The PDK used here is ASAP7 with modified .lib files: the timing, capacitance and power values were changed, while the .lef, .gds and wire RC files are unchanged. All results below are for the modified .lib, and differ from what the original PDK gives.

[config.mk]
export PLATFORM = asap7
export DESIGN_NAME = alu_dispatch_flat
export DESIGN_NICKNAME = d
export VERILOG_FILES = /design/src/rtl/alu_dispatch_if.sv /design/src/rtl/alu_dispatch.sv /design/src/flat_wrapper.sv
export SDC_FILE = /design/constraint.sdc
export NUM_CORES = 1
export LEC_CHECK = 0
export BC_NLDM_LIB_FILES = /design/modified/asap7sc7p5t_AO_RVT_FF_nldm_211120.lib /design/modified/asap7sc7p5t_INVBUF_RVT_FF_nldm_220122.lib /design/modified/asap7sc7p5t_OA_RVT_FF_nldm_211120.lib /design/modified/asap7sc7p5t_SIMPLE_RVT_FF_nldm_211120.lib /design/modified/asap7sc7p5t_SEQ_RVT_FF_nldm_220123.lib
export BUFFER_PORTS_ARGS = -buffer_cell BUFx4_ASAP7_75t_R
export CORE_MARGIN = 1
export CORE_UTILIZATION = 39
export CORNER = BC
export CTS_BUF_LIST = BUFx16f_ASAP7_75t_R
export CTS_CLUSTER_SIZE = 16
export DETAILED_ROUTE_END_ITERATION = 8
export PLACE_DENSITY = 0.65
export SYNTH_ARGS = -nofsm -noshare
export SYNTH_HDL_FRONTEND = slang
export SYNTH_SLANG_ARGS = --single-unit
[constraint.sdc]
# times in ps, capacitances in fF
create_clock -name clk -period 630 [get_ports clk]
set_input_delay 63 -clock clk [delete_from_list [all_inputs] [get_ports clk]]
set_output_delay 63 -clock clk [all_outputs]
set_load 2 [all_outputs]
[src/rtl/alu_dispatch_if.sv]
// alu_dispatch_if: operation request and per-destination result handshake bundle
interface alu_dispatch_if #(
  parameter int XLEN       = 32,
  parameter int REG_ADDR_W = 5,
  parameter int MEM_ADDR_W = 32
);
  logic [3:0]            op_code;
  logic [XLEN-1:0]       input_A;
  logic [XLEN-1:0]       input_B;
  logic                  reg_out;
  logic                  mem_out;
  logic                  pc_jump;
  logic                  pc_cond;
  logic [REG_ADDR_W-1:0] reg_addr;
  logic [MEM_ADDR_W-1:0] mem_addr;
  logic                  inputs_valid;
  logic                  inputs_ready;
  logic [XLEN-1:0]       reg_wr_data;
  logic [REG_ADDR_W-1:0] reg_wr_addr;
  logic                  reg_wr_data_valid;
  logic                  reg_wr_ack;
  logic [XLEN-1:0]       mem_wr_data;
  logic [MEM_ADDR_W-1:0] mem_wr_addr;
  logic                  mem_wr_data_valid;
  logic                  mem_wr_ack;
  logic [XLEN-1:0]       pc_branch_data;
  logic                  pc_branch_data_valid;
  logic                  pc_branch_data_ack;
  logic                  done;
  logic                  busy;
  modport master (
    output op_code, input_A, input_B, reg_out, mem_out, pc_jump, pc_cond,
           reg_addr, mem_addr, inputs_valid, reg_wr_ack, mem_wr_ack, pc_branch_data_ack,
    input  inputs_ready, reg_wr_data, reg_wr_addr, reg_wr_data_valid, mem_wr_data,
           mem_wr_addr, mem_wr_data_valid, pc_branch_data, pc_branch_data_valid, done, busy
  );
  modport slave (
    input  op_code, input_A, input_B, reg_out, mem_out, pc_jump, pc_cond,
           reg_addr, mem_addr, inputs_valid, reg_wr_ack, mem_wr_ack, pc_branch_data_ack,
    output inputs_ready, reg_wr_data, reg_wr_addr, reg_wr_data_valid, mem_wr_data,
           mem_wr_addr, mem_wr_data_valid, pc_branch_data, pc_branch_data_valid, done, busy
  );
endinterface

[src/rtl/alu_dispatch.sv]
// alu_dispatch: execute-stage ALU that hands its result to reg/mem/pc consumers
module alu_dispatch #(
  parameter int XLEN       = 32,
  parameter int REG_ADDR_W = 5,
  parameter int MEM_ADDR_W = 32
) (
  input  logic         clk,
  input  logic         reset,
  alu_dispatch_if.slave bus
);
  localparam int SW = $clog2(XLEN);
  typedef enum logic [1:0] {IDLE, DISPATCH, DONE} state_t;
  state_t                state_q, state_d;
  logic [2:0]            mask_q, mask_d;
  logic [XLEN-1:0]       res_q, res_d, res;
  logic [REG_ADDR_W-1:0] raddr_q, raddr_d;
  logic [MEM_ADDR_W-1:0] maddr_q, maddr_d;
  logic [SW-1:0]         sh;
  logic                  take;
  assign sh   = bus.input_B[SW-1:0];
  assign take = bus.pc_jump & (~bus.pc_cond | (|res));
  // combinational ALU; reserved opcodes yield zero
  always_comb begin
    res = '0;
    case (bus.op_code)
      4'd0:    res = bus.input_A + bus.input_B;
      4'd1:    res = bus.input_A - bus.input_B;
      4'd2:    res = bus.input_A & bus.input_B;
      4'd3:    res = bus.input_A | bus.input_B;
      4'd4:    res = bus.input_A ^ bus.input_B;
      4'd5:    res = bus.input_A << sh;
      4'd6:    res = bus.input_A >> sh;
      4'd7:    res = $signed(bus.input_A) >>> sh;
      4'd8:    res = {{(XLEN-1){1'b0}}, $signed(bus.input_A) < $signed(bus.input_B)};
      4'd9:    res = {{(XLEN-1){1'b0}}, bus.input_A < bus.input_B};
      4'd10:   res = bus.input_B;
      default: res = '0;
    endcase
  end
  // capture on accept, then retire destinations as their acks arrive; mask bit {reg,mem,pc}
  always_comb begin
    state_d = state_q;
    mask_d  = mask_q;
    res_d   = res_q;
    raddr_d = raddr_q;
    maddr_d = maddr_q;
    case (state_q)
      IDLE: if (bus.inputs_valid) begin
        mask_d  = {bus.reg_out, bus.mem_out, take};
        res_d   = res;
        raddr_d = bus.reg_addr;
        maddr_d = bus.mem_addr;
        state_d = (|mask_d) ? DISPATCH : DONE;
      end
      DISPATCH: begin
        mask_d  = mask_q & ~{bus.reg_wr_ack, bus.mem_wr_ack, bus.pc_branch_data_ack};
        state_d = (|mask_d) ? DISPATCH : DONE;
      end
      default: state_d = IDLE;
    endcase
  end
  // state and captured transaction registers; reset aborts any outstanding dispatch
  always_ff @(posedge clk or negedge reset) begin
    if (!reset) begin
      state_q <= IDLE;
      mask_q  <= '0;
      res_q   <= '0;
      raddr_q <= '0;
      maddr_q <= '0;
    end else begin
      state_q <= state_d;
      mask_q  <= mask_d;
      res_q   <= res_d;
      raddr_q <= raddr_d;
      maddr_q <= maddr_d;
    end
  end
  assign bus.inputs_ready         = state_q == IDLE;
  assign bus.busy                 = state_q != IDLE;
  assign bus.done                 = state_q == DONE;
  assign bus.reg_wr_data          = res_q;
  assign bus.reg_wr_addr          = raddr_q;
  assign bus.reg_wr_data_valid    = mask_q[2];
  assign bus.mem_wr_data          = res_q;
  assign bus.mem_wr_addr          = maddr_q;
  assign bus.mem_wr_data_valid    = mask_q[1];
  assign bus.pc_branch_data       = res_q;
  assign bus.pc_branch_data_valid = mask_q[0];
endmodule

[src/flat_wrapper.sv]
// flat-port wrapper written by rule: the top's interface ports become plain ports
module alu_dispatch_flat 
#(
  parameter int XLEN       = 32,
  parameter int REG_ADDR_W = 5,
  parameter int MEM_ADDR_W = 32
)
  (clk, reset, bus_op_code, bus_input_A, bus_input_B, bus_reg_out, bus_mem_out, bus_pc_jump, bus_pc_cond, bus_reg_addr, bus_mem_addr, bus_inputs_valid, bus_reg_wr_ack, bus_mem_wr_ack, bus_pc_branch_data_ack, bus_inputs_ready, bus_reg_wr_data, bus_reg_wr_addr, bus_reg_wr_data_valid, bus_mem_wr_data, bus_mem_wr_addr, bus_mem_wr_data_valid, bus_pc_branch_data, bus_pc_branch_data_valid, bus_done, bus_busy);
  alu_dispatch_if #(.XLEN(XLEN), .REG_ADDR_W(REG_ADDR_W), .MEM_ADDR_W(MEM_ADDR_W)) bus_i ();
  input  logic clk;
  input  logic reset;
  input wire logic [$bits(bus_i.op_code)-1:0] bus_op_code;
  input wire logic [$bits(bus_i.input_A)-1:0] bus_input_A;
  input wire logic [$bits(bus_i.input_B)-1:0] bus_input_B;
  input wire logic [$bits(bus_i.reg_out)-1:0] bus_reg_out;
  input wire logic [$bits(bus_i.mem_out)-1:0] bus_mem_out;
  input wire logic [$bits(bus_i.pc_jump)-1:0] bus_pc_jump;
  input wire logic [$bits(bus_i.pc_cond)-1:0] bus_pc_cond;
  input wire logic [$bits(bus_i.reg_addr)-1:0] bus_reg_addr;
  input wire logic [$bits(bus_i.mem_addr)-1:0] bus_mem_addr;
  input wire logic [$bits(bus_i.inputs_valid)-1:0] bus_inputs_valid;
  input wire logic [$bits(bus_i.reg_wr_ack)-1:0] bus_reg_wr_ack;
  input wire logic [$bits(bus_i.mem_wr_ack)-1:0] bus_mem_wr_ack;
  input wire logic [$bits(bus_i.pc_branch_data_ack)-1:0] bus_pc_branch_data_ack;
  output wire logic [$bits(bus_i.inputs_ready)-1:0] bus_inputs_ready;
  output wire logic [$bits(bus_i.reg_wr_data)-1:0] bus_reg_wr_data;
  output wire logic [$bits(bus_i.reg_wr_addr)-1:0] bus_reg_wr_addr;
  output wire logic [$bits(bus_i.reg_wr_data_valid)-1:0] bus_reg_wr_data_valid;
  output wire logic [$bits(bus_i.mem_wr_data)-1:0] bus_mem_wr_data;
  output wire logic [$bits(bus_i.mem_wr_addr)-1:0] bus_mem_wr_addr;
  output wire logic [$bits(bus_i.mem_wr_data_valid)-1:0] bus_mem_wr_data_valid;
  output wire logic [$bits(bus_i.pc_branch_data)-1:0] bus_pc_branch_data;
  output wire logic [$bits(bus_i.pc_branch_data_valid)-1:0] bus_pc_branch_data_valid;
  output wire logic [$bits(bus_i.done)-1:0] bus_done;
  output wire logic [$bits(bus_i.busy)-1:0] bus_busy;
  assign bus_i.op_code = bus_op_code;
  assign bus_i.input_A = bus_input_A;
  assign bus_i.input_B = bus_input_B;
  assign bus_i.reg_out = bus_reg_out;
  assign bus_i.mem_out = bus_mem_out;
  assign bus_i.pc_jump = bus_pc_jump;
  assign bus_i.pc_cond = bus_pc_cond;
  assign bus_i.reg_addr = bus_reg_addr;
  assign bus_i.mem_addr = bus_mem_addr;
  assign bus_i.inputs_valid = bus_inputs_valid;
  assign bus_i.reg_wr_ack = bus_reg_wr_ack;
  assign bus_i.mem_wr_ack = bus_mem_wr_ack;
  assign bus_i.pc_branch_data_ack = bus_pc_branch_data_ack;
  assign bus_inputs_ready = bus_i.inputs_ready;
  assign bus_reg_wr_data = bus_i.reg_wr_data;
  assign bus_reg_wr_addr = bus_i.reg_wr_addr;
  assign bus_reg_wr_data_valid = bus_i.reg_wr_data_valid;
  assign bus_mem_wr_data = bus_i.mem_wr_data;
  assign bus_mem_wr_addr = bus_i.mem_wr_addr;
  assign bus_mem_wr_data_valid = bus_i.mem_wr_data_valid;
  assign bus_pc_branch_data = bus_i.pc_branch_data;
  assign bus_pc_branch_data_valid = bus_i.pc_branch_data_valid;
  assign bus_done = bus_i.done;
  assign bus_busy = bus_i.busy;
  alu_dispatch #(.XLEN(XLEN), .REG_ADDR_W(REG_ADDR_W), .MEM_ADDR_W(MEM_ADDR_W)) u_core (.clk(clk), .reset(reset), .bus(bus_i));
endmodule
[asap7_excerpts/config.mk]
# Some lines of asap7/config.mk
# A value set with ?= is a default, which the design's own settings replace.
export DONT_USE_CELLS          = *x1p*_ASAP7* *xp*_ASAP7*
export DONT_USE_CELLS          += SDF* ICG*
export PLACE_DENSITY ?= 0.60
export MIN_ROUTING_LAYER       ?= M2
export MIN_CLK_ROUTING_LAYER   ?= M4
export MAX_ROUTING_LAYER       ?= M7
[asap7_excerpts/tech.lef]
# Some lines of asap7/lef/asap7_tech_1x_201209.lef
LAYER M2
  TYPE ROUTING ;
  DIRECTION HORIZONTAL ;
  WIDTH 0.018 ;
  PITCH 0.045 0.036 ;
END M2
LAYER M3
  TYPE ROUTING ;
  DIRECTION VERTICAL ;
  PITCH 0.036 ;
  WIDTH 0.018 ;
END M3
LAYER M4
  TYPE ROUTING ;
  DIRECTION HORIZONTAL ;
  PITCH 0.048 ;
  WIDTH 0.024 ;
END M4
LAYER M5
  TYPE ROUTING ;
  DIRECTION VERTICAL ;
  PITCH 0.048 ;
  WIDTH 0.024 ;
END M5
LAYER M6
  TYPE ROUTING ;
  DIRECTION HORIZONTAL ;
  PITCH 0.064 ;
  WIDTH 0.032 ;
END M6
LAYER M7
  TYPE ROUTING ;
  DIRECTION VERTICAL ;
  PITCH 0.064 ;
  WIDTH 0.032 ;
  TYPE ROUTING ;
  DIRECTION VERTICAL ;
END M7
# Some lines of asap7/lef/asap7sc7p5t_28_R_1x_220121a.lef
SITE asap7sc7p5t
  CLASS CORE ;
  SIZE 0.054 BY 0.270 ;
END asap7sc7p5t
[asap7_excerpts/setRC.tcl]
# Some lines of asap7/setRC.tcl
# kohm/um and fF/um, for estimates until the routed wires are extracted.
set_layer_rc -layer M2 -resistance 4.62311E-02 -capacitance 1.84542E-01
set_layer_rc -layer M3 -resistance 3.63251E-02 -capacitance 1.53955E-01
set_layer_rc -layer M4 -resistance 2.03083E-02 -capacitance 1.89434E-01
set_layer_rc -layer M5 -resistance 1.93005E-02 -capacitance 1.71593E-01
set_layer_rc -layer M6 -resistance 1.18619E-02 -capacitance 1.76146E-01
set_layer_rc -layer M7 -resistance 1.25311E-02 -capacitance 1.47030E-01
set_wire_rc -signal -resistance 3.23151E-02 -capacitance 1.73323E-01
set_wire_rc -clock -resistance 5.13971E-02 -capacitance 1.44549E-01
[asap7_excerpts/modified/cells.lib]
/* modified .lib: these are not the original PDK's values */
/* Excerpt of the modified library that the flow read. Cells: for some kinds of gate, the type with
   the most total area after synthesis (run 1). It also covers part of the worst setup path after
   synthesis (run 1). Some of that path's arcs have their delay table, with only the index points
   near the path's slews and loads. Where several tables fit an arc's edges, the slowest sets its
   delay; tables that set no delay on this path are left out. Further tables are examples, with
   their first few index points only. All files have the units and conditions of the first.
   Everything else is left out. */
/* /design/modified/asap7sc7p5t_AO_RVT_FF_nldm_211120.lib (modified) */
library (asap7sc7p5t_AO_RVT_FF_nldm_211120) {
  delay_model : table_lookup;
  capacitive_load_unit (1,ff);
  leakage_power_unit : "1pW";
  time_unit : "1ps";
  voltage_unit : "1V";
  nom_voltage : 0.77;
  lu_table_template (delay_template_7x7_x1) {
    variable_1 : input_net_transition;
    variable_2 : total_output_net_capacitance;
  }
  power_lut_template (power_template_7x7_x1) {
    variable_1 : input_transition_time;
    variable_2 : total_output_net_capacitance;
  }
  cell (AO21x1_ASAP7_75t_R) {
    area : 0.08748;
    leakage_power () {
      value : 41.0076;
    }
    pin (Y) {
      direction : output;
      function : "(A1 * A2) + (B)";
      internal_power () {
        related_pin : "B";
        when : "(!A1 * !A2)";
        rise_power (power_template_7x7_x1) {
          index_1 ("5, 10");
          index_2 ("0.72, 1.44, 2.88");
          values ( \
            "0.0859485, 0.0899919, 0.0934984", \
            "0.0818216, 0.0851488, 0.0887782" \
          );
        }
      }
    }
    pin (A1) {
      direction : input;
      capacitance : 0.725409;
      rise_capacitance : 0.725409;
      fall_capacitance : 0.715568;
    }
    pin (A2) {
      direction : input;
      capacitance : 0.741982;
      rise_capacitance : 0.741982;
      fall_capacitance : 0.741781;
    }
    pin (B) {
      direction : input;
      capacitance : 0.742322;
      rise_capacitance : 0.733377;
      fall_capacitance : 0.742322;
    }
  }
  cell (AOI21x1_ASAP7_75t_R) {
    area : 0.11664;
    pin (Y) {
      direction : output;
      function : "(!A1 * !B) + (!A2 * !B)";
      timing () {
        related_pin : "A1";
        timing_sense : negative_unate;
        timing_type : combinational;
        cell_rise (delay_template_7x7_x1) {
          index_1 ("40, 80, 160");
          index_2 ("0.36, 0.72");
          values ( \
            "15.0362, 17.498", \
            "19.0759, 22.2056", \
            "25.2258, 29.3441" \
          );
        }
      }
    }
    pin (A1) {
      direction : input;
      capacitance : 1.45055;
      rise_capacitance : 1.43124;
      fall_capacitance : 1.45055;
    }
    pin (A2) {
      direction : input;
      capacitance : 1.27503;
      rise_capacitance : 1.27394;
      fall_capacitance : 1.27503;
    }
    pin (B) {
      direction : input;
      capacitance : 1.4527;
      rise_capacitance : 1.4527;
      fall_capacitance : 1.44978;
    }
  }
}
/* /design/modified/asap7sc7p5t_INVBUF_RVT_FF_nldm_220122.lib (modified) */
library (asap7sc7p5t_INVBUF_RVT_FF_nldm_211120) {
  lu_table_template (delay_template_7x7_x1) {
    variable_1 : input_net_transition;
    variable_2 : total_output_net_capacitance;
  }
  cell (BUFx2_ASAP7_75t_R) {
    area : 0.0729;
    leakage_power () {
      value : 42.6195;
    }
    pin (Y) {
      direction : output;
      function : "A";
      timing () {
        related_pin : "A";
        timing_sense : positive_unate;
        timing_type : combinational;
        cell_rise (delay_template_7x7_x1) {
          index_1 ("5, 10, 20");
          index_2 ("2.88, 5.76, 11.52, 23.04");
          values ( \
            "19.5381, 24.8285, 34.8389, 54.5177", \
            "21.5197, 26.8133, 36.8219, 56.4953", \
            "25.0263, 30.3065, 40.3137, 60.001" \
          );
        }
      }
    }
    pin (A) {
      direction : input;
      capacitance : 0.530879;
      rise_capacitance : 0.530879;
      fall_capacitance : 0.53057;
    }
  }
  cell (INVx1_ASAP7_75t_R) {
    area : 0.04374;
    leakage_power () {
      value : 20.8744;
    }
    pin (Y) {
      direction : output;
      function : "!A";
      timing () {
        related_pin : "A";
        timing_sense : negative_unate;
        timing_type : combinational;
        cell_rise (delay_template_7x7_x1) {
          index_1 ("5, 10");
          index_2 ("0.72, 1.44");
          values ( \
            "6.84692, 9.45037", \
            "8.79538, 11.6673" \
          );
        }
      }
    }
    pin (A) {
      direction : input;
      capacitance : 0.717902;
      rise_capacitance : 0.717862;
      fall_capacitance : 0.717902;
    }
  }
}
/* /design/modified/asap7sc7p5t_OA_RVT_FF_nldm_211120.lib (modified) */
library (asap7sc7p5t_OA_RVT_FF_nldm_211120) {
  lu_table_template (delay_template_7x7_x1) {
    variable_1 : input_net_transition;
    variable_2 : total_output_net_capacitance;
  }
  power_lut_template (power_template_7x7_x1) {
    variable_1 : input_transition_time;
    variable_2 : total_output_net_capacitance;
  }
  cell (OA211x2_ASAP7_75t_R) {
    area : 0.11664;
    leakage_power () {
      value : 47.2441;
    }
    pin (Y) {
      direction : output;
      function : "(A1 * B * C) + (A2 * B * C)";
      timing () {
        related_pin : "A2";
        timing_sense : positive_unate;
        timing_type : combinational;
        cell_fall (delay_template_7x7_x1) {
          index_1 ("10, 20, 40");
          index_2 ("1.44, 2.88, 5.76");
          values ( \
            "30.6248, 34.2467, 40.1639", \
            "34.6017, 38.224, 44.0764", \
            "41.9312, 45.5239, 51.4067" \
          );
        }
      }
      internal_power () {
        related_pin : "C";
        when : "(!A1 * A2 * B)";
        rise_power (power_template_7x7_x1) {
          index_1 ("5, 10");
          index_2 ("1.44, 2.88, 5.76");
          values ( \
            "0.229777, 0.235784, 0.24503", \
            "0.227647, 0.23345, 0.242775" \
          );
        }
      }
    }
    pin (A1) {
      direction : input;
      capacitance : 0.633164;
      rise_capacitance : 0.627868;
      fall_capacitance : 0.633164;
    }
    pin (A2) {
      direction : input;
      capacitance : 0.66739;
      rise_capacitance : 0.666978;
      fall_capacitance : 0.66739;
    }
    pin (B) {
      direction : input;
      capacitance : 0.51131;
      rise_capacitance : 0.51131;
      fall_capacitance : 0.50344;
    }
    pin (C) {
      direction : input;
      capacitance : 0.523295;
      rise_capacitance : 0.523295;
      fall_capacitance : 0.513796;
    }
  }
}
/* /design/modified/asap7sc7p5t_SIMPLE_RVT_FF_nldm_211120.lib (modified) */
library (asap7sc7p5t_SIMPLE_RVT_FF_nldm_250407) {
  lu_table_template (delay_template_7x7) {
    variable_1 : input_net_transition;
    variable_2 : total_output_net_capacitance;
  }
  cell (AND2x2_ASAP7_75t_R) {
    area : 0.08748;
    cell_leakage_power : 68.5421;
    leakage_power () {
      value : 68.5421;
    }
    pin (Y) {
      direction : output;
      function : "(A * B)";
    }
    pin (A) {
      direction : input;
      capacitance : 0.565527;
      rise_capacitance : 0.565527;
      fall_capacitance : 0.554236;
    }
    pin (B) {
      direction : input;
      capacitance : 0.577011;
      rise_capacitance : 0.576139;
      fall_capacitance : 0.577011;
    }
  }
  cell (AND3x1_ASAP7_75t_R) {
    area : 0.08748;
    pin (Y) {
      direction : output;
      function : "(A * B * C)";
      timing () {
        related_pin : "C";
        timing_sense : positive_unate;
        timing_type : combinational;
        cell_rise (delay_template_7x7) {
          index_1 ("10, 20");
          index_2 ("0.72, 1.44");
          values ( \
            "16.9138, 19.3841", \
            "18.0525, 20.531" \
          );
        }
      }
    }
    pin (A) {
      direction : input;
      capacitance : 0.653322;
      rise_capacitance : 0.652422;
      fall_capacitance : 0.653322;
    }
    pin (B) {
      direction : input;
      capacitance : 0.612447;
      rise_capacitance : 0.612447;
      fall_capacitance : 0.601276;
    }
    pin (C) {
      direction : input;
      capacitance : 0.645417;
      rise_capacitance : 0.645417;
      fall_capacitance : 0.633478;
    }
  }
  cell (MAJx2_ASAP7_75t_R) {
    area : 0.13122;
    cell_leakage_power : 63.5438;
    leakage_power () {
      value : 63.5438;
    }
    pin (Y) {
      direction : output;
      function : "(A * B) + (A * C) + (B * C)";
      timing () {
        related_pin : "C";
        timing_sense : positive_unate;
        timing_type : combinational;
        when : "(A * !B)";
        cell_rise (delay_template_7x7) {
          index_1 ("5, 10, 20, 40, 80");
          index_2 ("1.44, 2.88");
          values ( \
            "26.2452, 30.2051", \
            "27.9202, 31.8779", \
            "30.8627, 34.826", \
            "35.3347, 39.3767", \
            "41.6333, 45.8113" \
          );
        }
      }
    }
    pin (A) {
      direction : input;
      capacitance : 0.620484;
      rise_capacitance : 0.620484;
      fall_capacitance : 0.620196;
    }
    pin (B) {
      direction : input;
      capacitance : 1.17566;
      rise_capacitance : 1.16527;
      fall_capacitance : 1.17566;
    }
    pin (C) {
      direction : input;
      capacitance : 1.01244;
      rise_capacitance : 1.01004;
      fall_capacitance : 1.01244;
    }
  }
  cell (NAND2x1_ASAP7_75t_R) {
    area : 0.08748;
    cell_leakage_power : 41.623;
    leakage_power () {
      value : 41.623;
    }
    pin (Y) {
      direction : output;
      function : "(!A) + (!B)";
      timing () {
        related_pin : "A";
        timing_sense : negative_unate;
        timing_type : combinational;
        cell_rise (delay_template_7x7) {
          index_1 ("10, 20");
          index_2 ("1.44, 2.88");
          values ( \
            "14.2603, 19.1585", \
            "18.3636, 23.455" \
          );
        }
      }
    }
    pin (A) {
      direction : input;
      capacitance : 0.992662;
      rise_capacitance : 0.992662;
      fall_capacitance : 0.961685;
    }
    pin (B) {
      direction : input;
      capacitance : 0.994106;
      rise_capacitance : 0.992625;
      fall_capacitance : 0.994106;
    }
  }
  cell (NOR2x1_ASAP7_75t_R) {
    area : 0.08748;
    cell_leakage_power : 24.7714;
    leakage_power () {
      value : 24.7714;
    }
    pin (Y) {
      direction : output;
      function : "(!A * !B)";
      timing () {
        related_pin : "A";
        timing_sense : negative_unate;
        timing_type : combinational;
        cell_rise (delay_template_7x7) {
          index_1 ("5, 10, 20");
          index_2 ("0.72, 1.44");
          values ( \
            "9.19834, 11.7593", \
            "10.8506, 13.4933", \
            "12.9791, 16.13" \
          );
        }
      }
    }
    pin (A) {
      direction : input;
      capacitance : 1.19838;
      rise_capacitance : 1.15803;
      fall_capacitance : 1.19838;
    }
    pin (B) {
      direction : input;
      capacitance : 1.21461;
      rise_capacitance : 1.21461;
      fall_capacitance : 1.21245;
    }
  }
  cell (OR2x2_ASAP7_75t_R) {
    area : 0.08748;
    pin (Y) {
      direction : output;
      function : "(A) + (B)";
      timing () {
        related_pin : "B";
        timing_sense : positive_unate;
        timing_type : combinational;
        cell_fall (delay_template_7x7) {
          index_1 ("20, 40, 80");
          index_2 ("1.44, 2.88, 5.76");
          values ( \
            "19.0853, 21.3282, 25.1085", \
            "23.3273, 25.652, 29.5016", \
            "29.1834, 31.6249, 35.569" \
          );
        }
      }
    }
    pin (A) {
      direction : input;
      capacitance : 0.67746;
      rise_capacitance : 0.662583;
      fall_capacitance : 0.67746;
    }
    pin (B) {
      direction : input;
      capacitance : 0.67501;
      rise_capacitance : 0.67501;
      fall_capacitance : 0.674336;
    }
  }
  cell (OR3x1_ASAP7_75t_R) {
    area : 0.08748;
    cell_leakage_power : 29.1227;
    leakage_power () {
      value : 29.1227;
    }
    pin (Y) {
      direction : output;
      function : "(A) + (B) + (C)";
    }
    pin (A) {
      direction : input;
      capacitance : 0.77136;
      rise_capacitance : 0.77136;
      fall_capacitance : 0.769911;
    }
    pin (B) {
      direction : input;
      capacitance : 0.723561;
      rise_capacitance : 0.709723;
      fall_capacitance : 0.723561;
    }
    pin (C) {
      direction : input;
      capacitance : 0.762596;
      rise_capacitance : 0.747132;
      fall_capacitance : 0.762596;
    }
  }
  cell (TIEHIx1_ASAP7_75t_R) {
    area : 0.04374;
    cell_leakage_power : 0.596744;
    leakage_power () {
      value : 0.596744;
    }
    pin (H) {
      direction : output;
      function : "1";
    }
  }
  cell (XNOR2x2_ASAP7_75t_R) {
    area : 0.16038;
    pin (Y) {
      direction : output;
      function : "(A * B) + (!A * !B)";
      timing () {
        related_pin : "A";
        timing_sense : negative_unate;
        timing_type : combinational;
        when : "!B";
        cell_fall (delay_template_7x7) {
          index_1 ("20, 40, 80");
          index_2 ("1.44, 2.88");
          values ( \
            "39.5268, 43.1183", \
            "44.0644, 47.6566", \
            "50.2954, 53.88" \
          );
        }
      }
    }
    pin (A) {
      direction : input;
      capacitance : 0.984838;
      rise_capacitance : 0.979005;
      fall_capacitance : 0.984838;
    }
    pin (B) {
      direction : input;
      capacitance : 0.923049;
      rise_capacitance : 0.923049;
      fall_capacitance : 0.835577;
    }
  }
  cell (XOR2x2_ASAP7_75t_R) {
    area : 0.16038;
    cell_leakage_power : 63.088;
    leakage_power () {
      value : 63.088;
    }
    pin (Y) {
      direction : output;
      function : "(A * !B) + (!A * B)";
    }
    pin (A) {
      direction : input;
      capacitance : 0.906202;
      rise_capacitance : 0.836034;
      fall_capacitance : 0.906202;
    }
    pin (B) {
      direction : input;
      capacitance : 0.984383;
      rise_capacitance : 0.984383;
      fall_capacitance : 0.978432;
    }
  }
}
/* /design/modified/asap7sc7p5t_SEQ_RVT_FF_nldm_220123.lib (modified) */
library (asap7sc7p5t_SEQ_RVT_FF_nldm_220123) {
  lu_table_template (delay_template_7x7) {
    variable_1 : input_net_transition;
    variable_2 : total_output_net_capacitance;
  }
  power_lut_template (passive_power_template_7x1) {
    variable_1 : input_transition_time;
  }
  cell (DFFASRHQNx1_ASAP7_75t_R) {
    area : 0.37908;
    leakage_power () {
      value : 95.3355;
    }
    pin (QN) {
      direction : output;
      function : "IQN";
      timing () {
        related_pin : "CLK";
        timing_sense : non_unate;
        timing_type : rising_edge;
        cell_rise (delay_template_7x7) {
          index_1 ("5, 10");
          index_2 ("0.72, 1.44");
          values ( \
            "32.1412, 35.2139", \
            "33.4593, 36.5409" \
          );
        }
      }
    }
    pin (CLK) {
      direction : input;
      capacitance : 0.644035;
      rise_capacitance : 0.644035;
      fall_capacitance : 0.643786;
      internal_power () {
        when : "(!D * !RESETN * !SETN * !QN)";
        rise_power (passive_power_template_7x1) {
          index_1 ("5, 10, 20");
          values ( \
            "0.210735, 0.207686, 0.204732" \
          );
        }
      }
    }
    pin (D) {
      direction : input;
      capacitance : 0.797989;
      rise_capacitance : 0.797989;
      fall_capacitance : 0.794254;
    }
    pin (RESETN) {
      direction : input;
      capacitance : 1.02772;
      rise_capacitance : 1.02772;
      fall_capacitance : 1.02439;
    }
    pin (SETN) {
      direction : input;
      capacitance : 1.49051;
      rise_capacitance : 1.4875;
      fall_capacitance : 1.49051;
    }
    ff (IQN,IQNN) {
      clear : "!SETN";
      clocked_on : "CLK";
      next_state : "!D";
      preset : "!RESETN";
    }
  }
}
# results with the modified .lib
== The excerpt's cells in the synthesized netlist (run 1) ==
{| class="wikitable"
|+ Instances and area
! cell !! count !! total area (sq um)
|-
| DFFASRHQNx1 || 74 || 28.052
|-
| AO21x1 || 225 || 19.683
|-
| OA211x2 || 155 || 18.079
|-
| AND2x2 || 196 || 17.146
|-
| BUFx2 || 200 || 14.580
|-
| NAND2x1 || 135 || 11.810
|-
| OR3x1 || 99 || 8.661
|-
| INVx1 || 167 || 7.305
|-
| MAJx2 || 45 || 5.905
|-
| NOR2x1 || 66 || 5.774
|-
| XOR2x2 || 36 || 5.774
|-
| AOI21x1 || 47 || 5.482
|-
| AND3x1 || 60 || 5.249
|-
| XNOR2x2 || 30 || 4.811
|-
| OR2x2 || 53 || 4.636
|-
| TIEHIx1 || 1 || 0.044
|-
| types not in the excerpt (34) || 466 || 59.268
|-
| total || 2,055 || 222.258
|}

== Worst setup path after synthesis (run 1), arc by arc ==
No wires, ideal clock.

* Path kind: in2reg
* Input arrival: 63.0 ps

{| class="wikitable"
|+ Arcs
! cell !! timing arc !! edge in and out !! slew at the input (ps) !! load capacitance (fF) !! arc delay (ps)
|-
| BUFx2 || A -> Y || rise -> rise || 0.0 || 6.51 || 24.1
|-
| XNOR2x2 || A -> Y || rise -> fall || 28.6 || 2.77 || 44.8
|-
| AND2x2 || B -> Y || fall -> fall || 17.0 || 3.61 || 20.0
|-
| AO21x1 || B -> Y || fall -> fall || 11.8 || 0.51 || 23.6
|-
| OA211x2 || C -> Y || fall -> fall || 9.9 || 1.88 || 38.4
|-
| OA211x2 || A2 -> Y || fall -> fall || 16.1 || 2.15 || 34.8
|-
| OA211x2 || A2 -> Y || fall -> fall || 17.0 || 3.59 || 38.5
|-
| OR2x2 || B -> Y || fall -> fall || 21.7 || 2.67 || 21.4
|-
| AO221x1 || B2 -> Y || fall -> fall || 10.6 || 0.96 || 32.5
|-
| NAND2x1 || A -> Y || fall -> rise || 15.0 || 1.99 || 18.2
|-
| MAJx2 || C -> Y || rise -> rise || 23.0 || 1.01 || 30.3
|-
| MAJx2 || C -> Y || rise -> rise || 12.8 || 1.55 || 29.0
|-
| FAx1 || CI -> SN || rise -> fall || 15.1 || 1.45 || 58.9
|-
| AOI21x1 || A1 -> Y || fall -> rise || 45.9 || 0.63 || 17.6
|-
| AND4x1 || D -> Y || rise -> rise || 21.2 || 0.51 || 21.3
|-
| OA211x2 || B -> Y || rise -> rise || 8.8 || 0.65 || 24.9
|-
| AND3x1 || C -> Y || rise -> rise || 10.7 || 0.61 || 16.6
|-
| AND3x1 || B -> Y || rise -> rise || 8.1 || 2.83 || 23.0
|-
| AND2x2 || A -> Y || rise -> rise || 20.0 || 0.61 || 15.1
|-
| AO32x1 || A3 -> Y || rise -> rise || 5.9 || 1.83 || 31.3
|-
| AO32x1 || B1 -> Y || rise -> rise || 24.2 || 0.80 || 33.0
|}

* Arrival: 660.4 ps
* Required time: 616.5 ps
* Setup slack: -43.9 ps

# results with the modified .lib
==> results of run 1 <==
-- stage by stage --
step / utilization / instances / hold slack [ps] / instance area, um2
after floorplan: - / 2128 / 39.8 / 226
after global placement: 0.457 / 2548 / 41.7 / 259
after detailed placement: 0.457 / 2548 / 42.0 / 259
after CTS: 0.465 / 2564 / 42.1 / 263
after global routing: 0.466 / 2567 / 44.2 / 264
final: 0.466 / 2567 / 42.3 / 264
-- cells in the mapped netlist (4+ instances only) --
cell         number
AO21x1          225
BUFx2           200
AND2x2          196
INVx1           167
OA211x2         155
NAND2x1         135
OA21x2          116
OR3x1            99
DFFASRHQNx1      74
NOR2x1           66
AND3x1           60
OR2x2            53
AOI21x1          47
MAJx2            45
OAI21x1          42
AO221x1          36
XOR2x2           36
AO22x1           30
XNOR2x2          30
BUFx3            28
AND4x1           27
AO32x1           26
AOI211x1         21
AOI221x1         16
OR4x1            16
AND5x1           13
AOI22x1          10
OA22x2           10
BUFx6f            9
NAND3x1           8
OA222x2           7
OAI22x1           6
OA31x2            5
AO211x2           4
AO21x2            4
NOR3x1            4
OR5x1             4
-- power breakdown --
| part | internal, mW | switching [mW] | total, mW | leakage, nW |
|---|---|---|---|---|
| Sequential | 0.195 | 0.0370 | 0.232 | 4.31 |
| Clock | 0.112 | 0.104 | 0.216 | 1.90 |
| Combinational | 0.521 | 0.636 | 1.16 | 82.4 |
-- final cells by class --
| type | count | share of cell area |
|---|---|---|
| Timing Repair Buffer | 488 | 0.180 |
| Tie cell | 74 | 0.0123 |
| Multi-Input combinational cell | 1569 | 0.637 |
| Inverter | 170 | 0.0285 |
| Clock buffer | 9 | 0.0109 |
| Sequential cell | 74 | 0.106 |
| Clock inverter | 7 | 0.00553 |
| Tap cell | 176 | 0.0195 |
-- cell families after synthesis --
family / after synthesis / synth area share
flops: 74 / 0.126
compound gates: 773 / 0.401
buf+inv: 411 / 0.118
xor+xnor: 67 / 0.0484
other cells: 1 / 0.000197
fa+ha+maj: 48 / 0.0293
simple gates: 681 / 0.277
-- layout by cell type (no fill, tap or decap), drive strengths merged, types with 27 or more instances in the layout --
cell type / instances
BUF: 497
AO21: 229
AND2: 196
INV: 174
OA211: 155
NAND2: 135
OA21: 116
OR3: 99
DFFASRHQN: 74
TIEHI: 74
NOR2: 66
AND3: 60
OR2: 53
AOI21: 47
MAJ: 45
OAI21: 42
AO221: 38
XOR2: 37
XNOR2: 30
AO22: 30
AND4: 27
AO32: 27
-- path summary, 6_finish.rpt --
check	from	end	slack, ps
min	u_core.bus.mem_wr_data[6]	u_core.bus.mem_wr_data[6]	42
max	bus_input_B[5]	u_core.state_q[1]	7
min reg2reg	u_core.bus.mem_wr_data[6]	u_core.bus.mem_wr_data[6]	42
max in group asynchronous	reset	u_core.bus.mem_wr_addr[14]	506
min in group asynchronous	reset	u_core.mask_q[2]	55
max reg2reg	u_core.state_q[1]	u_core.bus.mem_wr_data[18]	314
-- flip-flops by register name (all words and copies together), names as in the netlist --
register                cells
u_core.bus.mem_wr_addr     32
u_core.bus.mem_wr_data     32
u_core.bus.reg_wr_addr      5
u_core.mask_q               3
u_core.state_q              2
-- per-layer routing --
layer	GRT usage	share of wire	wire [um]
M2	0.317	0.33	2660
M3	0.271	0.46	3730
M4	0.0479	0.17	1340
M5	0.0365	0.038	309
M6	0	0.00099	8
M7	0	0	0
-- worst max-delay path, delay by kind of cell --
| kind | cells | cell delay (ps) |
|---|---|---|
| xor gates and xnor gates | 1 | 37 |
| and+or+nand+nor | 7 | 135 |
| buffers and inverters | 1 | 21 |
| adders and majority gates | 3 | 120 |
| AOI/OAI and AO/OA | 9 | 277 |
-- repair_timing --
item,CTS,global route
setup endpoints to repair,0,2
setup buffers,0,3
gates resized for setup,0,9
==> out/metrics.yaml, run 1 <==
clk_pin_slew_ps: 14
hold_violations: 0
post-route-min-period_ps: 623
leakage_nw: 88.6
power_mw: 1.61
dp_worst_setup_slack_ps: -44.7
worstRegToRegCells: 4
path_class: "primary input to flip-flop"
fin_skew_ps: 4.51
via_per_inst: 8.75
synth-seq-cells: 74
synth.distinct_cells: 50
synth_ff_type: "DFFASRHQNx1"
rsz0062_at_grt: "false"
track_usage: 0.138
gp_congestion: 0.679
synth_cells: 2055
drt_wl_total_um: 8050
hold_path_depth: 1
cts_max_path_buffers: 2
nFillCells: 2952
clock.fmax_mhz: 1600
area_growth_pct: 18.7
grt_first_pass_wirelength_um: 11500
peakVddDrop_uv: 2870
worst_slack_ps: 6.50
antennaDiodeCount: 0
cp.required_ps: 664
outcome: "completed"
fin_crit_sh: 0.990
worst_path_most_repeated_cell: "OA211x2"
drive_gt1_frac: 0.496
cts_tree: "built"
drt_iter0_drc: 632
multi_input_area_um2: 168
start_util: 0.393
relSlewSlack: 0.164
async_flop_share: 1.00
drv_slew: 0
hp-class: "flip-flop to flip-flop"
netlist_area_um2: 222
cts-root-buf: "BUFx16f"
critPathSlowestCell: "FAx1"
wl_per_cell_um: 3.14
cp_max_fo: 3
final_nets: 2504
grt_pass1_vias: 19198
cap_violations: 0
grt_max_degree: 84
worstSetupEndpointType: "flip-flop"
max_stage_delay_ps: 57
start_kind: "primary input"
arrival_ps: 657
numCtsBuffers: 9
yosys_warnings: 1
coreArea_um2: 566
ys_seq_area_frac: 0.126
ioPinCount: 254
syn_area_per_cell_um2: 0.108
p_per_area_mw_per_mm2: 6090
setup_violations: 0
cp_cell_sequence: "BUFx4 -> XNOR2x2 -> AND2x2 -> AO21x1 -> OA211x2 -> OA211x2 -> OA211x2 -> OR2x2 -> AO221x1 -> NAND2x1 -> MAJx2 -> MAJx2 -> FAx1 -> AOI21x1 -> AND4x1 -> OA211x2 -> AND3x1 -> AND3x2 -> AND2x2 -> AO32x1 -> AO32x1"
ant_nets: 0
die_h_um: 25.9
h-tree-depth: 3
seq_area_um2: 28.1
clock_sinks: 74
rows: 88
die_w_um: 25.9
numPortBuffers: 253
holdBufCountCts: 0
drcViolationCount: 0
setup_tns_ps: 0
synth_top_area_frac: 0.126
worst_pin_slew_ps: 267
dp_hpwl_um: 6530
die-area_um2: 669
firstDrtPassIters: 4
yosysTopAreaCell: "DFFASRHQNx1"
synthTopCellsByArea: "DFFASRHQNx1 13%, AO21x1 8.9%, OA211x2 8.1%"
num_vias: 22462
grt-ovfl-total: 0
clock_latency_ps: 49
Note: power is estimated with default switching activity, not from simulation.
==> run 2, diff against run 1 <==
--- a/config.mk
+++ b/config.mk
@@ -5,12 +5,14 @@
 export SDC_FILE = /design/constraint.sdc
 export NUM_CORES = 1
 export LEC_CHECK = 0
+export ABC_AREA = 1
 export BC_NLDM_LIB_FILES = /design/modified/asap7sc7p5t_AO_RVT_FF_nldm_211120.lib /design/modified/asap7sc7p5t_INVBUF_RVT_FF_nldm_220122.lib /design/modified/asap7sc7p5t_OA_RVT_FF_nldm_211120.lib /design/modified/asap7sc7p5t_SIMPLE_RVT_FF_nldm_211120.lib /design/modified/asap7sc7p5t_SEQ_RVT_FF_nldm_220123.lib
 export BUFFER_PORTS_ARGS = -buffer_cell BUFx4_ASAP7_75t_R
 export CORE_MARGIN = 1
 export CORE_UTILIZATION = 39
 export CORNER = BC
 export CTS_BUF_LIST = BUFx16f_ASAP7_75t_R
+export CTS_CLUSTER_DIAMETER = 40
 export CTS_CLUSTER_SIZE = 16
 export DETAILED_ROUTE_END_ITERATION = 8
 export PLACE_DENSITY = 0.65
# results with the modified .lib
==> out/metrics.yaml, run 2 <==
ant_nets: 0  # unchanged
hp-class: "flip-flop to flip-flop"
ys_seq_area_frac: 0.115  # -0.0114
post_cts.repair.setup_buffers: 0  # unchanged
dpl_cell_area_um2: 266  # +2.7%
coreArea_um2: 620  # +9.5%
fin_skew_ps: 3.58  # -0.939 ps
path_class: "primary input to flip-flop"
yosys_warnings: 1  # unchanged
numPortBuffers: 253  # unchanged
worst_pin_slew_ps: 254  # -13.3 ps
rsz0062_at_grt: "false"
firstDrtPassIters: 4  # unchanged
synth_comb_area_leader: "simple AND/OR/NAND/NOR gates"
drive_gt1_frac: 0.294  # -0.202
ctsResizeCount: 0  # unchanged
setup_violations: 0  # unchanged
synthAdderAreaFrac: 0.00466  # -0.0247
yosysTopAreaCell: "NAND2x1"
setup_tns_ps: 0  # unchanged
dp_hpwl_um: 6700  # +2.6%
yosys.area_share.simple: 0.530  # +0.253
synth_top_area_frac: 0.157  # +0.0303
grt_pass1_vias: 19106  # -0.48%
drt_wl_total_um: 7900  # -1.9%
syn_area_per_cell_um2: 0.102  # -5.3%
antennaDiodeCount: 0  # unchanged
clock_sinks: 74  # unchanged
synth_ff_type: "DFFASRHQNx1"
track_usage: 0.126  # -0.0119
p_per_area_mw_per_mm2: 5620  # -7.6%
ioPinCount: 254  # unchanged
relSlewSlack: 0.206  # +0.0415
num_vias: 21529  # -4.2%
r2r_start: "u_core.state_q[1]"
final_nets: 2680  # +7.0%
start_kind: "primary input"
synth.most_common_cell: "NAND2x1"
arrival_ps: 610  # -47 ps
peakVddDrop_uv: 3260  # +14%
async_flop_share: 1.00  # unchanged
holdBufCountCts: 0  # unchanged
synth_compound_area_frac: 0.200  # -0.201
netlist_top_cells_count: "437 x NAND2x1, 286 x AND3x1, 255 x AND2x2"
clock_latency_ps: 49  # about the same
synth_xor_area_frac: 0.0368  # -0.0116
h-tree-depth: 3  # unchanged
gp_congestion: 0.657  # -3.4%
cts_tree: "built"
synth_cells: 2386  # +16%
rows: 92  # +4.5%
fin_crit_sh: 0.906  # -0.0841
grt_first_pass_wirelength_um: 11400  # -1.5%
hold_start: "u_core.bus.mem_wr_data[8]"
numCtsBuffers: 9  # unchanged
clk_pin_slew_ps: 12  # -2 ps
synthTopCellsByArea: "NAND2x1 16%, DFFASRHQNx1 11%, AND3x1 10%"
mostFrequentLayoutCells: "437 x NAND2x1, 286 x AND3x1, 255 x AND2x2"
leakage_nw: 107  # +21%
cp.required_ps: 670  # +6 ps
area_growth_pct: 10.2
wl_per_cell_um: 2.87  # -8.5%
worstSetupEndpointType: "flip-flop"
final_common_cell: "NAND2x1"
grt_max_degree: 76  # -9.5%
die_w_um: 27.0  # +4.5%
outcome: "completed"
via_per_inst: 7.83  # -11%
die-area_um2: 730  # +9.1%
cts_max_path_buffers: 2  # unchanged
synth-seq-cells: 74  # unchanged
netlist_area_um2: 244  # +9.9%
drcViolationCount: 0  # unchanged
grt-ovfl-total: 0  # unchanged
fin_area_um2: 269  # +2.1%
start_util: 0.394  # +0.00135
drt_iter0_drc: 430  # -32%
cp_max_fo: 7  # +4
cts-root-buf: "BUFx16f"
post-route-min-period_ps: 571  # -53.0 ps
clock.fmax_mhz: 1750  # +9.3%
cap_violations: 0  # unchanged
drv_slew: 0  # unchanged
cp-startpoint: "bus_input_A[11]"
die_h_um: 27.0  # +4.5%
synth.distinct_cells: 48  # -4.0%
hold_violations: 0  # unchanged
## run 2: final cells by class
| class | count | area (um2) |
|---|---|---|
| flip-flops and latches | 74 | 28.1 |
| fillers | 3294 | 351 |
| multi-input cells | 1872 | 188 |
| tie cells | 74 | 3.24 |
| clock buffers | 9 | 2.89 |
| inverters | 236 | 10.9 |
| well taps | 184 | 5.37 |
| clock inverters | 7 | 0.525 |
| repair buffers | 295 | 29.9 |
## run 2: metal layers
metal  wire, um  GRT usage  vias up
M1            -          -     7984
M4         1010     0.0408      211
M5          367     0.0383        6
M7            0          0        -
M3         3790      0.256     1629
M2         2720      0.279    11697
M6            0          0        2
## run 2: cell families after synthesis
logic type,Yosys count
xor+xnor,56
buf+inv,439
compound gates,445
other cells,1
fa+ha+maj,7
flops,74
simple gates,1364
## run 2: final timing paths
| path | depth (start not counted) | to | slack (ps) |
|---|---|---|---|
| max in group asynchronous | 1 | u_core.bus.mem_wr_data[31] | 512 |
| hold reg to reg | 1 | u_core.bus.mem_wr_data[8] | 45 |
| hold / removal | 1 | u_core.bus.mem_wr_data[8] | 45 |
| setup / recovery | 27 | u_core.state_q[0] | 59 |
| setup reg to reg | 4 | u_core.bus.mem_wr_addr[10] | 283 |
| min in group asynchronous | 1 | u_core.bus.mem_wr_addr[4] | 56 |
## run 2: critical path, cell delays in order
cell,delay [ps]
BUFx4,26
XNOR2x2,43
NAND2x2,20
NOR2x1,24
AND2x2,18
OAI21x1,11
NAND2x1,20
NAND2x1,12
NAND2x1,16
NAND2x1,15
AO21x1,30
OA21x2,21
FAx1,32
OR5x1,25
OA21x2,21
OA21x2,22
AND3x1,17
AND3x1,22
AND2x2,18
AND2x2,14
AND3x1,17
AND3x1,18
NAND2x1,10
OAI21x1,24
NAND2x1,14
NAND2x1,15
AOI21x1,15
## run 2: through the flow
step | cells | setup WS (ps) | power [mW] | hold WS [ps] | utilization
after floorplan | 2459 | 72.2 | 1.02 | 39.8 | -
after global placement | 2735 | 21.0 | 1.31 | 43.5 | 0.429
after detailed placement | 2735 | 16.1 | 1.32 | 44.0 | 0.429
after CTS | 2751 | 64.1 | 1.52 | 44.2 | 0.434
after global routing | 2751 | 46.2 | 1.57 | 45.7 | 0.434
final | 2751 | 59.5 | 1.51 | 45.0 | 0.434
## run 2: where the power goes
group	leakage (nW)	internal, mW	switching, mW
Sequential	4.17	0.187	0.0339
Clock	1.67	0.106	0.0901
Combinational	102	0.427	0.671
==> run 3, diff against run 2 <==
--- a/config.mk
+++ b/config.mk
@@ -15,7 +15,7 @@
 export CTS_CLUSTER_DIAMETER = 40
 export CTS_CLUSTER_SIZE = 16
 export DETAILED_ROUTE_END_ITERATION = 8
-export PLACE_DENSITY = 0.65
+export PLACE_DENSITY = 0.62
 export SYNTH_ARGS = -nofsm -noshare
 export SYNTH_HDL_FRONTEND = slang
 export SYNTH_SLANG_ARGS = --single-unit
==> constraint.sdc (replaced) <==
# times in ps, capacitances in fF
create_clock -name clk -period 570 [get_ports clk]
set_input_delay 57 -clock clk [delete_from_list [all_inputs] [get_ports clk]]
set_output_delay 57 -clock clk [all_outputs]
set_load 2 [all_outputs]
# results with the modified .lib
==> out/metrics.yaml, run 3 (synthesized netlist as in run 2, its figures left out) <==
leakage_nw: 113  # +5.2%
worst_path_most_repeated_cell: "NAND2x1"
setup_violations: 0  # unchanged
gp_congestion: 0.646  # -1.6%
numPortBuffers: 253  # unchanged
fin_area_um2: 282  # +4.9%
ioPinCount: 254  # unchanged
multi_input_area_um2: 188  # unchanged
arrival_ps: 570  # -41 ps
start_kind: "primary input"
die_h_um: 27.0  # unchanged
rows: 92  # unchanged
drv_slew: 0  # unchanged
critPathSlowestCell: "FAx1"
mostFrequentLayoutCells: "437 x NAND2x1, 286 x AND3x1, 255 x AND2x2"
drive_gt1_frac: 0.333  # +0.0393
post-route-util: 0.456  # +0.0214
max_stage_delay_ps: 29  # -14 ps
cts_tree: "built"
post-route-min-period_ps: 531
grt-ovfl-total: 0  # unchanged
num_vias: 22169  # +3.0%
worst_slack_ps: 39.4  # -20.1 ps
grt_pass1_vias: 19436  # +1.7%
dpl_cell_area_um2: 279  # +5.0%
cp_max_fo: 5  # -2
die-area_um2: 730  # unchanged
worstSetupEndpointType: "flip-flop"
path_class: "primary input to flip-flop"
grt_max_degree: 76  # unchanged
dp_worst_setup_slack_ps: -2.26  # -18.4 ps
ant_nets: 0  # unchanged
drcViolationCount: 0  # unchanged
clock_latency_ps: 49  # about the same
antennaDiodeCount: 0  # unchanged
relSlewSlack: 0.143  # -0.0634
hold_violations: 0  # unchanged
rsz0062_at_grt: "false"
drt_iter0_drc: 500  # +16%
area_growth_pct: 15.6
worst_pin_slew_ps: 274  # +20.3 ps
p_per_area_mw_per_mm2: 6050  # +7.5%
fin_skew_ps: 3.13  # -0.447 ps
power_mw: 1.71  # +13%
outcome: "completed"
cts-root-buf: "BUFx16f"
track_usage: 0.129  # +0.00260
cp.required_ps: 609  # -61 ps
drt_wl_total_um: 8050  # +1.9%
wl_per_cell_um: 2.77  # -3.3%
hp-class: "flip-flop to flip-flop"
h-tree-depth: 3  # unchanged
grt_first_pass_wirelength_um: 11600  # +1.8%
final_nets: 2831  # +5.6%
via_per_inst: 7.64  # -2.4%
cap_violations: 0  # unchanged
die_w_um: 27.0  # unchanged
clk_pin_slew_ps: 12  # about the same
holdBufCountCts: 0  # unchanged
nFillCells: 3406  # +3.4%
post_cts.repair.setup_buffers: 0  # unchanged
coreArea_um2: 620  # unchanged
seq_area_um2: 28.1  # unchanged
dp_hpwl_um: 6960  # +3.9%
start_util: 0.394  # unchanged
clock.fmax_mhz: 1880
ctsResizeCount: 0  # unchanged
peakVddDrop_uv: 3010  # -7.6%
final_common_cell: "NAND2x1"
cts_max_path_buffers: 2  # unchanged
numCtsBuffers: 9  # unchanged
setup_tns_ps: 0  # unchanged
firstDrtPassIters: 5  # +1
fin_crit_sh: 0.931
clock_sinks: 74  # unchanged
==> run 3: cell type report <==
type                            count  share of cell area
Multi-Input combinational cell   1872               0.667
Timing Repair Buffer              446               0.153
Sequential cell                    74              0.0993
Inverter                          236              0.0386
Tap cell                          184              0.0190
Tie cell                           74              0.0115
Clock buffer                        9              0.0102
Clock inverter                      6             0.00176
==> run 3: metal layers <==
layer,routed length (um),share of wire,global-route usage,vias to the layer above
M4,1030,0.13,0.0353,202
M5,267,0.033,0.0280,0
M7,0,0,0,-
M2,2840,0.35,0.298,12064
M1,-,-,-,8285
M3,3910,0.49,0.263,1618
M6,0,0,0,0
==> run 3: stage by stage <==
step,cells,hold slack (ps)
final,2901,43.0
after global routing,2901,45.8
after CTS,2901,43.6
after detailed placement,2886,43.4
after global placement,2886,41.3
after floorplan,2459,39.8
==> run 3: power by group <==
part | switching (mW) | internal, mW
clock | 0.100 | 0.117
sequential | 0.0367 | 0.206
combinational | 0.751 | 0.497
==> run 3: path summary, 6_finish.rpt <==
path | start | to | slack, ps | cells past startpoint
worst min-delay path | u_core.bus.mem_wr_data[8] | u_core.bus.mem_wr_data[8] | 43 | 1
min in group asynchronous | reset | u_core.bus.mem_wr_addr[11] | 48 | 1
max in group asynchronous | reset | u_core.bus.mem_wr_data[23] | 456 | 1
worst min register to register | u_core.bus.mem_wr_data[8] | u_core.bus.mem_wr_data[8] | 43 | 1
worst max-delay path | bus_input_B[11] | u_core.state_q[0] | 39 | 28
worst max register to register | u_core.state_q[1] | u_core.bus.mem_wr_addr[13] | 250 | 4
==> run 3: worst max-delay path: cells and delay by family <==
| kind | cells | cell delay, ps |
|---|---|---|
| buffers and inverters | 3 | 59 |
| and+or+nand+nor | 15 | 248 |
| adders and majority gates | 1 | 29 |
| AOI/OAI and AO/OA | 9 | 171 |
